**src/rtl/arc4_encrypt_if.sv**
```systemverilog
// Start handshake and the three memory ports of arc4_encrypt, bundled for port connection.
// The engine sits on the slave modport; the start requester and the memories sit on master.
interface arc4_encrypt_if #(
  parameter int KEY_BYTES = 3
);
  logic                   en;
  logic                   rdy;
  logic [8*KEY_BYTES-1:0] key;

  logic [7:0]             pt_addr;
  logic [7:0]             pt_rddata;

  logic [7:0]             ct_addr;
  logic [7:0]             ct_wrdata;
  logic                   ct_wren;

  logic [7:0]             s_addr;
  logic [7:0]             s_wrdata;
  logic                   s_wren;
  logic [7:0]             s_rddata;

  // Handshake: a job is accepted on a rising clk edge where en=1 and rdy=1; key is
  // captured on that same edge. rdy stays low until the cycle after the last ct write.
  // Read data on pt_rddata/s_rddata belongs to the address presented one cycle earlier.
  modport slave (
    input  en, key, pt_rddata, s_rddata,
    output rdy, pt_addr, ct_addr, ct_wrdata, ct_wren, s_addr, s_wrdata, s_wren
  );

  modport master (
    output en, key, pt_rddata, s_rddata,
    input  rdy, pt_addr, ct_addr, ct_wrdata, ct_wren, s_addr, s_wrdata, s_wren
  );
endinterface

```
**src/rtl/arc4_encrypt.sv**
```systemverilog
// ARC4 engine: fills S, runs the keyed swap schedule, then XORs the keystream over a
// length-prefixed plaintext memory into a length-prefixed ciphertext memory.
module arc4_encrypt #(
  parameter int KEY_BYTES = 3
) (
  input  logic          clk,
  input  logic          rst,
  arc4_encrypt_if.slave bus,
  output logic [2:0]    dbg_state
);
  localparam int KB = 8 * KEY_BYTES;

  typedef enum logic [2:0] {
    IDLE = 3'd0,
    INIT = 3'd1,
    KSA  = 3'd2,
    LEN  = 3'd3,
    PRGA = 3'd4,
    DONE = 3'd5
  } state_e;

  // Every memory address is registered, so read data is consumed two phases after
  // the phase that chose the address.
  localparam logic [3:0] KSA_LAST  = 4'd5;
  localparam logic [3:0] LEN_LAST  = 4'd2;
  localparam logic [3:0] PRGA_LAST = 4'd8;

  state_e        state_q, state_d;
  logic [3:0]    phase_q, phase_d;
  logic          rdy_q, rdy_d;
  logic [KB-1:0] key_q, key_d;
  logic [7:0]    i_q, i_d;
  logic [7:0]    j_q, j_d;
  logic [7:0]    k_q, k_d;
  logic [7:0]    len_q, len_d;
  logic [7:0]    si_q, si_d;
  logic [7:0]    sj_q, sj_d;
  logic [7:0]    pt_q, pt_d;
  logic [7:0]    pt_addr_q, pt_addr_d;
  logic [7:0]    ct_addr_q, ct_addr_d;
  logic [7:0]    ct_wrdata_q, ct_wrdata_d;
  logic          ct_wren_q, ct_wren_d;
  logic [7:0]    s_addr_q, s_addr_d;
  logic [7:0]    s_wrdata_q, s_wrdata_d;
  logic          s_wren_q, s_wren_d;

  logic          accept;
  logic [7:0]    key_byte;
  logic [7:0]    j_ksa;
  logic [7:0]    j_prga;

  assign accept   = rdy_q && bus.en;
  // key_q is rotated one byte per KSA step, so its top byte is always keybyte[i mod KEY_BYTES].
  assign key_byte = key_q[KB-1 -: 8];
  assign j_ksa    = j_q + bus.s_rddata + key_byte;
  assign j_prga   = j_q + bus.s_rddata;

  always_ff @(posedge clk) begin
    if (rst) begin
      state_q     <= IDLE;
      phase_q     <= 4'd0;
      rdy_q       <= 1'b0;
      key_q       <= '0;
      i_q         <= 8'd0;
      j_q         <= 8'd0;
      k_q         <= 8'd0;
      len_q       <= 8'd0;
      si_q        <= 8'd0;
      sj_q        <= 8'd0;
      pt_q        <= 8'd0;
      pt_addr_q   <= 8'd0;
      ct_addr_q   <= 8'd0;
      ct_wrdata_q <= 8'd0;
      ct_wren_q   <= 1'b0;
      s_addr_q    <= 8'd0;
      s_wrdata_q  <= 8'd0;
      s_wren_q    <= 1'b0;
    end else begin
      state_q     <= state_d;
      phase_q     <= phase_d;
      rdy_q       <= rdy_d;
      key_q       <= key_d;
      i_q         <= i_d;
      j_q         <= j_d;
      k_q         <= k_d;
      len_q       <= len_d;
      si_q        <= si_d;
      sj_q        <= sj_d;
      pt_q        <= pt_d;
      pt_addr_q   <= pt_addr_d;
      ct_addr_q   <= ct_addr_d;
      ct_wrdata_q <= ct_wrdata_d;
      ct_wren_q   <= ct_wren_d;
      s_addr_q    <= s_addr_d;
      s_wrdata_q  <= s_wrdata_d;
      s_wren_q    <= s_wren_d;
    end
  end

  always_comb begin
    state_d = state_q;
    phase_d = phase_q;
    unique case (state_q)
      IDLE: begin
        if (accept) begin
          state_d = INIT;
          phase_d = 4'd0;
        end
      end
      INIT: begin
        if (i_q == 8'hFF) begin
          state_d = KSA;
          phase_d = 4'd0;
        end
      end
      KSA: begin
        if (phase_q == KSA_LAST) begin
          phase_d = 4'd0;
          if (i_q == 8'hFF) state_d = LEN;
        end else begin
          phase_d = phase_q + 4'd1;
        end
      end
      LEN: begin
        if (phase_q == LEN_LAST) begin
          phase_d = 4'd0;
          state_d = (bus.pt_rddata == 8'd0) ? DONE : PRGA;
        end else begin
          phase_d = phase_q + 4'd1;
        end
      end
      PRGA: begin
        if (phase_q == PRGA_LAST) begin
          phase_d = 4'd0;
          if (k_q == len_q) state_d = DONE;
        end else begin
          phase_d = phase_q + 4'd1;
        end
      end
      DONE: begin
        state_d = IDLE;
        phase_d = 4'd0;
      end
      default: begin
        state_d = IDLE;
        phase_d = 4'd0;
      end
    endcase
  end

  always_comb begin
    rdy_d       = 1'b0;
    key_d       = key_q;
    i_d         = i_q;
    j_d         = j_q;
    k_d         = k_q;
    len_d       = len_q;
    si_d        = si_q;
    sj_d        = sj_q;
    pt_d        = pt_q;
    pt_addr_d   = pt_addr_q;
    ct_addr_d   = ct_addr_q;
    ct_wrdata_d = ct_wrdata_q;
    ct_wren_d   = 1'b0;
    s_addr_d    = s_addr_q;
    s_wrdata_d  = s_wrdata_q;
    s_wren_d    = 1'b0;

    unique case (state_q)
      IDLE: begin
        rdy_d = !accept;
        if (accept) begin
          key_d = bus.key;
          i_d   = 8'd0;
        end
      end

      INIT: begin
        s_addr_d   = i_q;
        s_wrdata_d = i_q;
        s_wren_d   = 1'b1;
        i_d        = i_q + 8'd1;
        j_d        = 8'd0;
      end

      KSA: begin
        unique case (phase_q)
          4'd0: s_addr_d = i_q;
          4'd2: begin
            si_d     = bus.s_rddata;
            j_d      = j_ksa;
            s_addr_d = j_ksa;
          end
          4'd4: begin
            sj_d       = bus.s_rddata;
            s_addr_d   = i_q;
            s_wrdata_d = bus.s_rddata;
            s_wren_d   = 1'b1;
          end
          // Writing S[j] last means i==j ends with the original value in place.
          4'd5: begin
            s_addr_d   = j_q;
            s_wrdata_d = si_q;
            s_wren_d   = 1'b1;
            i_d        = i_q + 8'd1;
            key_d      = (key_q << 8) | (key_q >> (KB - 8));
          end
          default: ;
        endcase
      end

      LEN: begin
        unique case (phase_q)
          4'd0: pt_addr_d = 8'd0;
          4'd2: begin
            len_d       = bus.pt_rddata;
            ct_addr_d   = 8'd0;
            ct_wrdata_d = bus.pt_rddata;
            ct_wren_d   = 1'b1;
            i_d         = 8'd0;
            j_d         = 8'd0;
            k_d         = 8'd1;
          end
          default: ;
        endcase
      end

      PRGA: begin
        unique case (phase_q)
          4'd0: begin
            i_d      = i_q + 8'd1;
            s_addr_d = i_q + 8'd1;
          end
          4'd1: pt_addr_d = k_q;
          4'd2: begin
            si_d     = bus.s_rddata;
            j_d      = j_prga;
            s_addr_d = j_prga;
          end
          4'd3: pt_d = bus.pt_rddata;
          4'd4: begin
            sj_d       = bus.s_rddata;
            s_addr_d   = i_q;
            s_wrdata_d = bus.s_rddata;
            s_wren_d   = 1'b1;
          end
          4'd5: begin
            s_addr_d   = j_q;
            s_wrdata_d = si_q;
            s_wren_d   = 1'b1;
          end
          // Post-swap S[i]+S[j] is the same sum as the pre-swap pair.
          4'd6: s_addr_d = si_q + sj_q;
          4'd8: begin
            ct_addr_d   = k_q;
            ct_wrdata_d = pt_q ^ bus.s_rddata;
            ct_wren_d   = 1'b1;
            k_d         = k_q + 8'd1;
          end
          default: ;
        endcase
      end

      DONE: rdy_d = 1'b1;

      default: ;
    endcase
  end

  assign bus.rdy       = rdy_q;
  assign bus.pt_addr   = pt_addr_q;
  assign bus.ct_addr   = ct_addr_q;
  assign bus.ct_wrdata = ct_wrdata_q;
  assign bus.ct_wren   = ct_wren_q;
  assign bus.s_addr    = s_addr_q;
  assign bus.s_wrdata  = s_wrdata_q;
  assign bus.s_wren    = s_wren_q;
  assign dbg_state     = state_q;
endmodule

```
**src/flat_wrapper.sv**
```systemverilog
// flat-port wrapper written by rule: the top's interface ports become plain ports
module arc4_encrypt_flat 
#(
  parameter int KEY_BYTES = 3
)
  (clk, rst, dbg_state, bus_en, bus_key, bus_pt_rddata, bus_s_rddata, bus_rdy, bus_pt_addr, bus_ct_addr, bus_ct_wrdata, bus_ct_wren, bus_s_addr, bus_s_wrdata, bus_s_wren);
  arc4_encrypt_if #(.KEY_BYTES(KEY_BYTES)) bus_i ();
  input  logic clk;
  input  logic rst;
  output logic [2:0] dbg_state;
  input wire logic [$bits(bus_i.en)-1:0] bus_en;
  input wire logic [$bits(bus_i.key)-1:0] bus_key;
  input wire logic [$bits(bus_i.pt_rddata)-1:0] bus_pt_rddata;
  input wire logic [$bits(bus_i.s_rddata)-1:0] bus_s_rddata;
  output wire logic [$bits(bus_i.rdy)-1:0] bus_rdy;
  output wire logic [$bits(bus_i.pt_addr)-1:0] bus_pt_addr;
  output wire logic [$bits(bus_i.ct_addr)-1:0] bus_ct_addr;
  output wire logic [$bits(bus_i.ct_wrdata)-1:0] bus_ct_wrdata;
  output wire logic [$bits(bus_i.ct_wren)-1:0] bus_ct_wren;
  output wire logic [$bits(bus_i.s_addr)-1:0] bus_s_addr;
  output wire logic [$bits(bus_i.s_wrdata)-1:0] bus_s_wrdata;
  output wire logic [$bits(bus_i.s_wren)-1:0] bus_s_wren;
  assign bus_i.en = bus_en;
  assign bus_i.key = bus_key;
  assign bus_i.pt_rddata = bus_pt_rddata;
  assign bus_i.s_rddata = bus_s_rddata;
  assign bus_rdy = bus_i.rdy;
  assign bus_pt_addr = bus_i.pt_addr;
  assign bus_ct_addr = bus_i.ct_addr;
  assign bus_ct_wrdata = bus_i.ct_wrdata;
  assign bus_ct_wren = bus_i.ct_wren;
  assign bus_s_addr = bus_i.s_addr;
  assign bus_s_wrdata = bus_i.s_wrdata;
  assign bus_s_wren = bus_i.s_wren;
  arc4_encrypt #(.KEY_BYTES(KEY_BYTES)) u_core (.clk(clk), .rst(rst), .bus(bus_i), .dbg_state(dbg_state));
endmodule
```
**config.mk**
```make
export PLATFORM = asap7
export DESIGN_NAME = arc4_encrypt_flat
export DESIGN_NICKNAME = d
export VERILOG_FILES = /design/src/rtl/arc4_encrypt_if.sv /design/src/rtl/arc4_encrypt.sv /design/src/flat_wrapper.sv
export SDC_FILE = /design/constraint.sdc
export NUM_CORES = 1
export LEC_CHECK = 0
export BUFFER_PORTS_ARGS = -buffer_cell BUFx2_ASAP7_75t_R
export CAP_MARGIN = 5
export CORE_ASPECT_RATIO = 1.5
export CORE_MARGIN = 1
export CORE_UTILIZATION = 30
export CORNER = TC
export CTS_CLUSTER_SIZE = 14
export DETAILED_ROUTE_END_ITERATION = 8
export PLACE_DENSITY = 0.45
export SLEW_MARGIN = 20
export SYNTH_ARGS = -nofsm -noshare
export SYNTH_HDL_FRONTEND = slang
export SYNTH_SLANG_ARGS = --single-unit
```
**constraint.sdc**
```tcl
# times in ps, capacitances in fF
create_clock -name clk -period 660 [get_ports clk]
set_clock_uncertainty 10 [all_clocks]
set_input_delay 33 -clock clk [delete_from_list [all_inputs] [get_ports clk]]
set_output_delay 33 -clock clk [all_outputs]
set_load 0.5 [all_outputs]
```
==> results.json, run 1 <==
{
  "outcome": "completed",
  "endpoint_kind": "flip-flop",
  "drc": 0,
  "seq_area_um2": 37.9,
  "period_needed_ps": 529,
  "internal_power_mw": 0.737,
  "grt_overflow": 0,
  "max_freq_mhz": 1890,
  "drt_pass1_iterations": 4,
  "fin_crit_sh_pct": 80.2,
  "hold_violations": 0,
  "rows": 90,
  "p_clk_share_pct": 33.8,
  "syn_avg_cell_area_um2": 0.128,
  "rrSetupSlack_ps": 131,
  "largest-register": "u_core.key_q",
  "cts.clk_slew.worst_paths_ps": 12,
  "syn_to_final_growth_pct": 15.9,
  "cap_violations": 0,
  "viasPerCell": 7.14,
  "crit_type": "reg -> reg",
  "clock_latency_ps": 80,
  "cp_top_family": "adder cells",
  "timing.rr.end": "u_core.bus.s_addr[5]",
  "utilization_pct": 35.1,
  "die_h_um": 26.5,
  "critical_path.max_stage_delay_ps": 65,
  "synth_top_area_share_pct": 31.7,
  "mostFrequentLayoutCells": "137 x BUFx2, 130 x DFFHQNx1, 105 x NAND2x1, 95 x INVx1, 92 x OA211x2",
  "comb_power_share_pct": 35.2,
  "worst_pin_slew_ps": 198,
  "irDropWorstVdd_mv": 2.87,
  "fin_setup_tns_ps": 0,
  "multi_input_area_um2": 71.6,
  "power.total_mw": 1.10,
  "p_leak_nw": 129,
  "holdPathStages": 3,
  "crit_required_ps": 705,
  "synth-main-ff-cell": "DFFHQNx1",
  "async_flop_share_pct": 0,
  "final_common_cell": "BUFx2",
  "drive_gt1_share_pct": 43.0,
  "die-area_um2": 484,
  "rsz0062_at_grt": "false",
  "seq_area_frac_synth_pct": 31.7,
  "clockBufferDepth": 2,
  "path_buf_inv": 3,
  "antenna_left": 0,
  "gp_congestion": 0.556,
  "die_w_um": 18.3,
  "worstHoldStart": "bus_pt_rddata[4]",
  "numCtsBuffers": 17,
  "reg2regPathDepth": 13,
  "start_util_pct": 30.3,
  "synth_cell_types": 41,
  "cts_root_buf": "BUFx8",
  "ys_warn_count": 1,
  "netlist_top_cells_area": "DFFHQNx1 32%, OA211x2 9.0%, NAND2x1 7.7%",
  "grt.total_usage_pct": 7.86,
  "setup_violations": 0,
  "slew_viol_final": 0,
  "routedWlPerCell_um": 2.60,
  "grt_pass1_wl_um": 4730,
  "start_kind": "flip-flop",
  "path_cells": "INVx1 > AND2x2 > FAx1 > INVx1 > FAx1 > INVx1 > FAx1 > FAx1 > FAx1 > XNOR2x2 > OA22x2 > OA211x2 > AOI211x1",
  "crit_slowest_cell": "DFFHQNx1",
  "routed_wirelength_um": 3160,
  "synthCells": 931,
  "p_per_area_nw_per_um2": 7910,
  "grt_max_degree": 70,
  "relSlewSlack_pct": 38.1,
  "critPathMaxFanout": 5,
  "dp_hpwl_um": 2350,
  "ys_seq_elements": 130,
  "num_antenna_cells": 0,
  "sequentialPowerShare_pct": 31.0,
  "netlist_area_um2": 120,
  "yosysTopAreaCell": "DFFHQNx1",
  "cts_tree": "built",
  "portBuffers": 88,
  "nets": 1072,
  "holdPathEnd": "u_core.len_q[4]",
  "via_count": 8664,
  "clock-sinks": 130,
  "coreArea_um2": 395,
  "critical_path.most_common_cell": "FAx1",
  "power_switching_mw": 0.360,
  "grt_pass1_vias": 8197,
  "reg2reg_from": "u_core.j_q[0]",
  "htreeDepth": 4,
  "ios": 89,
  "swShare_pct": 32.8,
  "crit_arrival_ps": 574,
  "hp-class": "in -> reg",
  "drtIter0Drc": 161,
  "cts_resized": 0,
  "synth_nets": 982,
  "largest_reg_flops": 24,
  "nFillCells": 1957
}
## worst max path at each step
stage	start	end	cells past startpoint
floorplan	u_core.j_q[0]	u_core.bus.s_addr[5]	13
global placement	u_core.j_q[0]	u_core.bus.s_addr[6]	14
detailed placement	u_core.j_q[0]	u_core.bus.s_addr[6]	14
CTS	u_core.j_q[0]	u_core.bus.s_addr[5]	13
global route	u_core.j_q[0]	u_core.bus.s_addr[5]	13
finish	u_core.j_q[0]	u_core.bus.s_addr[5]	13
## through the flow
step	instances	cell area [um2]	hold WS [ps]	worst slack, ps
detailed placement	1133	126	43.1	137
floorplan	931	120	41.4	160
CTS	1209	138	0.0850	129
global placement	1133	126	43.2	140
finish	1213	139	3.19	131
global route	1213	139	0.136	102
## power by group through the flow
stage | Combinational [mW] | Sequential [mW] | Clock [mW]
3_3_place_gp | 0.384 | 0.347 | 0
4_1_cts | 0.390 | 0.340 | 0.375
3_5_place_dp | 0.384 | 0.347 | 0
5_1_grt | 0.408 | 0.342 | 0.382
2_1_floorplan | 0.340 | 0.330 | 0
6_report | 0.386 | 0.340 | 0.370
## logic make-up (layout without fill, tap and decap cells)
group	after synthesis	after routing	share of synthesized area, %
compound gates	299	299	31.4
simple gates	265	265	19.9
buf+inv	174	276	8.40
flops	130	130	31.7
xor+xnor	46	46	6.17
fa+ha+maj	17	17	2.35
## worst min-delay path: stages
cell     delay [ps]
BUFx2            15
BUFx2            23
OA211x2          32
## final cells by class
type / count / area share [%]
Clock buffer: 29 / 5.78
Clock inverter: 2 / 0.126
Inverter: 99 / 3.17
Multi-Input combinational cell: 627 / 51.7
Sequential cell: 130 / 27.3
Tap cell: 180 / 3.79
Timing Repair Buffer: 146 / 8.13
## what timing repair did
action,CTS,global route
hold endpoints to repair,62,2
hold buffers,45,2
setup buffers,0,0
## per-layer routing
| layer | GRT usage (%) | vias to the layer above | part of all wire (%) | routed length (um) |
|---|---|---|---|---|
| M7 | 0 | - | 0 | 0 |
| M2 | 16.0 | 4911 | 39 | 1220 |
| M4 | 1.73 | 45 | 4.0 | 126 |
| M6 | 0 | 0 | 0 | 0 |
| M1 | - | 3442 | - | - |
| M5 | 1.68 | 0 | 1.4 | 45 |
| M3 | 18.2 | 266 | 56 | 1770 |
## synthesized netlist by cell type, drive strengths merged, types with 2 or more instances
master / count
AO221: 12
OR4: 14
BUF: 75
AO22: 4
AOI21: 18
AO21: 37
OA21: 50
OA222: 13
AOI211: 38
DFFHQN: 130
MAJ: 9
AND2: 34
AND4: 10
OR3: 32
AO32: 2
FA: 8
XOR2: 25
NAND2: 105
AOI221: 2
OR5: 3
NOR2: 35
AND3: 18
OR2: 11
OAI22: 13
XNOR2: 21
INV: 99
NOR3: 3
OA211: 92
OAI21: 10
OA33: 2
No activity file was read; power rests on OpenSTA's default activity.
==> run 2, diff against run 1 <==
--- a/config.mk
+++ b/config.mk
@@ -13,7 +13,7 @@
 export CORNER = TC
 export CTS_CLUSTER_SIZE = 14
 export DETAILED_ROUTE_END_ITERATION = 8
-export PLACE_DENSITY = 0.45
+export PLACE_DENSITY = 0.47
 export SLEW_MARGIN = 20
 export SYNTH_ARGS = -nofsm -noshare
 export SYNTH_HDL_FRONTEND = slang
==> constraint.sdc (replaced) <==
# times in ps, capacitances in fF
create_clock -name clk -period 430 [get_ports clk]
set_clock_uncertainty 10 [all_clocks]
set_input_delay 21.5 -clock clk [delete_from_list [all_inputs] [get_ports clk]]
set_output_delay 21.5 -clock clk [all_outputs]
set_load 0.5 [all_outputs]
==> run 2 against run 1 <==
Effect of this change:
- the run now ends with setup timing unresolved
- cell area grew 4.7%
- final cell count grew 6.7%
- setup slack lost 180 ps
- count of clock-buffer cells in the layout shrank 3
- hold slack lost 1.7 ps
- non-clock buffer count grew 81
- fmax grew 9.6%
- clock power grew 53%
- global-route usage grew 0.17 points
- critical endpoint unchanged
==> results.json, run 2 (same netlist as run 1, synthesis figures left out) <==
{
  "hp-class": "in -> reg",
  "cts_root_buf": "BUFx8",
  "finalWorstSetupSlack_ps": -52.9,
  "numCtsBuffers": 17,
  "m3_usage_pct": 18.9,
  "path_buf_inv": 4,
  "top_usage_layer": "M3",
  "final_common_cell": "BUFx2",
  "cts_tree": "built",
  "nets": 1153,
  "die_w_um": 18.3,
  "utilization_pct": 36.8,
  "drc": 0,
  "endpoint_kind": "flip-flop",
  "crit_type": "reg -> reg",
  "p_per_area_nw_per_um2": 11900,
  "dp_hpwl_um": 2350,
  "via_count": 9174,
  "cts.clk_slew.worst_paths_ps": 13,
  "clock-sinks": 130,
  "hold_violations": 0,
  "seq_area_um2": 37.9,
  "final_area_um2": 145,
  "grt_max_degree": 62,
  "htreeDepth": 4,
  "multi_input_area_um2": 71.6,
  "irDropWorstVdd_mv": 7.13,
  "cap_violations": 0,
  "gp_congestion": 0.555,
  "dp_cells": 1179,
  "drive_gt1_share_pct": 47.1,
  "grt_pass1_vias": 8614,
  "fin_crit_sh_pct": 112,
  "place_area_um2": 131,
  "p_leak_nw": 139,
  "largest-register": "u_core.key_q",
  "ios": 89,
  "die-area_um2": 484,
  "critical_path.max_stage_delay_ps": 52,
  "clockBufferDepth": 2,
  "grtUsagem4_pct": 1.77,
  "wl_m4_um": 128,
  "relSlewSlack_pct": 41.4,
  "grt.total_usage_pct": 8.03,
  "rsz0062_at_grt": "true",
  "syn_to_final_growth_pct": 21.4,
  "period_needed_ps": 483,
  "m2_length_um": 1170,
  "crit_required_ps": 476,
  "portBuffers": 88,
  "slew_viol_final": 0,
  "largest_reg_flops": 24,
  "nFillCells": 1975,
  "critical_path.most_common_cell": "FAx1",
  "path_cells": "INVx1 > AND2x2 > FAx1 > INVx1 > FAx1 > INVx1 > FAx1 > BUFx3 > FAx1 > FAx1 > XNOR2x2 > OA22x2 > OA211x2 > AOI211x1",
  "num_antenna_cells": 0,
  "die_h_um": 26.5,
  "coreArea_um2": 395,
  "outcome": "complete, but fails checks",
  "use_m2_pct": 15.8,
  "violations": "setup timing",
  "viasPerCell": 7.09,
  "setup_violations": 10,
  "routedWlPerCell_um": 2.46,
  "clock_latency_ps": 81,
  "cts_resized": 0,
  "wl_m3_um": 1820,
  "antenna_left": 0,
  "worst_pin_slew_ps": 187,
  "drt_pass1_iterations": 4,
  "fin_setup_tns_ps": -386,
  "start_kind": "flip-flop",
  "final_cells": 1294,
  "routed_wirelength_um": 3190,
  "start_util_pct": 30.3,
  "drtIter0Drc": 161,
  "grt_overflow": 0,
  "crit_arrival_ps": 528,
  "rows": 90,
  "mostFrequentLayoutCells": "168 x BUFx2, 130 x DFFHQNx1, 105 x NAND2x1, 95 x INVx1, 92 x OA211x2",
  "crit_slowest_cell": "DFFHQNx1",
  "grt_pass1_wl_um": 4850,
  "critPathMaxFanout": 3,
  "max_freq_mhz": 2070,
  "cp_top_family": "adder cells"
}
## run 2: changes by cell type in the layout (fill, tap and decap cells not counted), moves of 2 or more
cell     change
BUFx2       +31
BUFx4f       +2
BUFx3       +47
BUFx6f       +4
BUFx16f      -2
INVx6        +3
BUFx10       -5
## run 2: worst paths after layout
check	start	to	slack (ps)	cells after the start
setup / recovery	u_core.j_q[0]	u_core.bus.s_addr[5]	-53	14
hold / removal	bus_pt_rddata[4]	u_core.bus.ct_wrdata[4]	1	5
setup reg to reg	u_core.j_q[0]	u_core.bus.s_addr[5]	-53	14
hold reg to reg	u_core.bus.s_wrdata[3]	u_core.bus.s_wrdata[3]	43	1
## run 2: worst register-to-register path, delay by kind of cell, from the launching register on
family | cells | stage delay [ps]
buffers and inverters | 4 | 91
xor gates and xnor gates | 1 | 43
and+or+nand+nor | 1 | 24
DFF | 1 | 52
adders and majority gates | 5 | 166
AOI/OAI and AO/OA | 3 | 73
## run 2: final cells by class
class                   instances  share of cell area [%]
clock buffers                  26                    5.23
flip-flops and latches        130                    26.1
multi-input cells             627                    49.3
well taps                     180                    3.62
clock inverters                 5                   0.512
repair buffers                227                    12.2
inverters                      99                    3.02
## run 2: where the power goes
part / switching (mW) / internal [mW] / total (mW)
clock network: 0.185 / 0.382 / 0.567
logic: 0.341 / 0.304 / 0.645
registers: 0.0490 / 0.464 / 0.513
## run 2: routing by layer
metal  share of wire (%)  up-vias
M6                     0        0
M5                   2.1        0
M7                     0        -
M2                    37     5197
M1                     -     3604
M3                    57      306
M4                   4.0       67
## run 2: timing repair
action / in CTS / in global routing
setup buffers: 4 / 1
endpoints found under the hold margin: 62 / 7
gates cloned: 0 / 0
endpoints found under the setup margin: 11 / 10
hold buffers: 74 / 5
pin swaps: 3 / 5
## run 2: metrics by stage
| step | hold WS, ps | power (mW) | worst slack, ps |
|---|---|---|---|
| 6_report | 1.49 | 1.72 | -52.9 |
| 5_1_grt | 0.118 | 1.78 | -68.2 |
| 4_1_cts | 0.0500 | 1.73 | -55.8 |
| 3_5_place_dp | 43.3 | 1.15 | -61.6 |
| 3_3_place_gp | 43.7 | 1.15 | -57.4 |
| 2_1_floorplan | 30.9 | 1.03 | -49.6 |
==> run 3, diff against run 2 <==
--- a/config.mk
+++ b/config.mk
@@ -9,11 +9,11 @@
 export CAP_MARGIN = 5
 export CORE_ASPECT_RATIO = 1.5
 export CORE_MARGIN = 1
-export CORE_UTILIZATION = 30
+export CORE_UTILIZATION = 39
 export CORNER = TC
 export CTS_CLUSTER_SIZE = 14
 export DETAILED_ROUTE_END_ITERATION = 8
-export PLACE_DENSITY = 0.47
+export PLACE_DENSITY = 0.57
 export SLEW_MARGIN = 20
 export SYNTH_ARGS = -nofsm -noshare
 export SYNTH_HDL_FRONTEND = slang
==> run 3 against run 2 <==
Effect of this change:
- the run still ends with setup timing unresolved
- final cell count decreased by 2.6%
- wire length decreased by 6.0%
- sequential share of layout area up 0.39 points
- core utilization up 10 points
- global-route usage up 1.6 points
- largest power group unchanged
- highest routed layer unchanged
==> results.json, run 3 (same netlist as run 1, synthesis figures left out) <==
{
  "p_per_area_nw_per_um2": 11900,
  "clock_latency_ps": 82,
  "crit_arrival_ps": 545,
  "irDropWorstVdd_mv": 5.26,
  "violations": "setup timing",
  "power_switching_mw": 0.567,
  "critPathMaxFanout": 3,
  "drc": 0,
  "period_needed_ps": 485,
  "sequentialPowerShare_pct": 30.2,
  "nets": 1141,
  "outcome": "complete, but fails checks",
  "drive_gt1_share_pct": 46.6,
  "hp-class": "in -> reg",
  "routed_wirelength_um": 3000,
  "die_h_um": 23.4,
  "utilization_pct": 47.0,
  "coreArea_um2": 304,
  "fin_setup_tns_ps": -383,
  "cts.clk_slew.worst_paths_ps": 13,
  "rows": 79,
  "portBuffers": 88,
  "grt_pass1_vias": 8488,
  "cts_tree": "built",
  "max_freq_mhz": 2060,
  "pre_cts_ws_ps": -56.2,
  "hold_violations": 0,
  "worst_pin_slew_ps": 194,
  "largest_reg_flops": 24,
  "grt_pass1_wl_um": 4620,
  "antenna_left": 0,
  "internal_power_mw": 1.13,
  "grt_max_degree": 62,
  "drt_pass1_iterations": 4,
  "p_clk_share_pct": 32.3,
  "syn_to_final_growth_pct": 19.6,
  "swShare_pct": 33.4,
  "gp_congestion": 0.589,
  "p_leak_nw": 137,
  "via_count": 9164,
  "largest-register": "u_core.key_q",
  "place_area_um2": 130,
  "finalWorstSetupSlack_ps": -54.9,
  "grt_overflow": 0,
  "ios": 89,
  "start_kind": "flip-flop",
  "comb_power_share_pct": 37.5,
  "grt.total_usage_pct": 9.66,
  "start_util_pct": 39.3,
  "crit_type": "reg -> reg",
  "htreeDepth": 4,
  "die-area_um2": 382,
  "relSlewSlack_pct": 39.5,
  "routedWlPerCell_um": 2.38,
  "rsz0062_at_grt": "true",
  "cts_root_buf": "BUFx8",
  "final_common_cell": "BUFx2",
  "setup_violations": 10,
  "die_w_um": 16.3,
  "power.total_mw": 1.70,
  "nFillCells": 1615,
  "clock-sinks": 130,
  "endpoint_kind": "flip-flop",
  "final_area_um2": 143,
  "clockBufferDepth": 2,
  "viasPerCell": 7.27,
  "cap_violations": 0,
  "crit_required_ps": 491,
  "numCtsBuffers": 17,
  "fin_crit_sh_pct": 113,
  "drtIter0Drc": 213,
  "slew_viol_final": 0,
  "dp_hpwl_um": 2200,
  "num_antenna_cells": 0,
  "mostFrequentLayoutCells": "164 x BUFx2, 130 x DFFHQNx1, 105 x NAND2x1, 95 x INVx1, 92 x OA211x2"
}
-- run 3: changes by cell type in the layout (fill, tap and decap cells not counted) --
| cell | delta |
|---|---|
| BUFx2 | -4 |
| BUFx6f | -2 |
| BUFx10 | +1 |
| CKINVDCx5p33 | -1 |
| BUFx3 | -4 |
| INVx5 | +2 |
| BUFx4f | -2 |
| BUFx24 | -1 |
-- run 3: area by class of cell --
| cell class | count | area [um2] | share of cell area (%) |
|---|---|---|---|
| sequential | 130 | 37.9 | 26.5 |
| clock buffer | 26 | 7.28 | 5.09 |
| inverter | 99 | 4.39 | 3.07 |
| timing repair buffer | 215 | 16.6 | 11.6 |
| tap | 158 | 4.61 | 3.22 |
| clock inverter | 6 | 0.627 | 0.438 |
| multi-input combinational | 627 | 71.6 | 50.1 |
-- run 3: power groups by stage --
stage	Sequential (mW)	Clock, mW	Combinational (mW)
after floorplan	0.507	0	0.522
after global placement	0.523	0	0.619
after detailed placement	0.522	0	0.619
after CTS	0.512	0.552	0.636
after global routing	0.515	0.565	0.665
final	0.511	0.548	0.635
-- run 3: final timing paths --
kind / startpoint / endpoint / slack, ps / cells past startpoint
hold / removal: rst / u_core.bus.ct_wrdata[2] / 0.05 / 3
hold reg to reg: u_core.bus.s_wrdata[4] / u_core.bus.s_wrdata[4] / 43 / 1
setup reg to reg: u_core.j_q[0] / u_core.bus.s_addr[6] / -55 / 15
setup / recovery: u_core.j_q[0] / u_core.bus.s_addr[6] / -55 / 15
-- run 3: per-stage QoR --
stage | hold slack (ps) | std cells
floorplan | 30.9 | 931
global placement | 43.1 | 1154
detailed placement | 43.6 | 1154
CTS | 0.709 | 1261
global route | 1.52 | 1261
finish | 0.0462 | 1261
-- run 3: critical path: stages, from the launching register on --
cell and delay, ps:
DFFHQNx1 53, INVx1 16, AND2x2 24, FAx1 53, INVx1 26, FAx1 22
INVx1 20, FAx1 22, BUFx3 28, FAx1 38, INVx1 19, MAJx2 31
MAJx2 29, XNOR2x2 29, AO21x1 20, OA211x2 34
-- run 3: repair_timing --
| action | 4_1_cts | 5_1_grt |
|---|---|---|
| pin swaps | 1 | 1 |
| hold buffers | 73 | 0 |
| setup endpoints to repair | 11 | 10 |
| resized for setup | 0 | 0 |
| setup buffers | 2 | 0 |
| endpoints found under the hold margin | 64 | 0 |
-- run 3: per-layer routing --
layer	global-route usage [%]	vias up	routed length [um]
M2	19.7	5141	1070
M1	-	3581	-
M4	2.33	64	180
M5	2.64	0	79
M7	0	-	0
M3	21.8	378	1660
M6	0	0	0
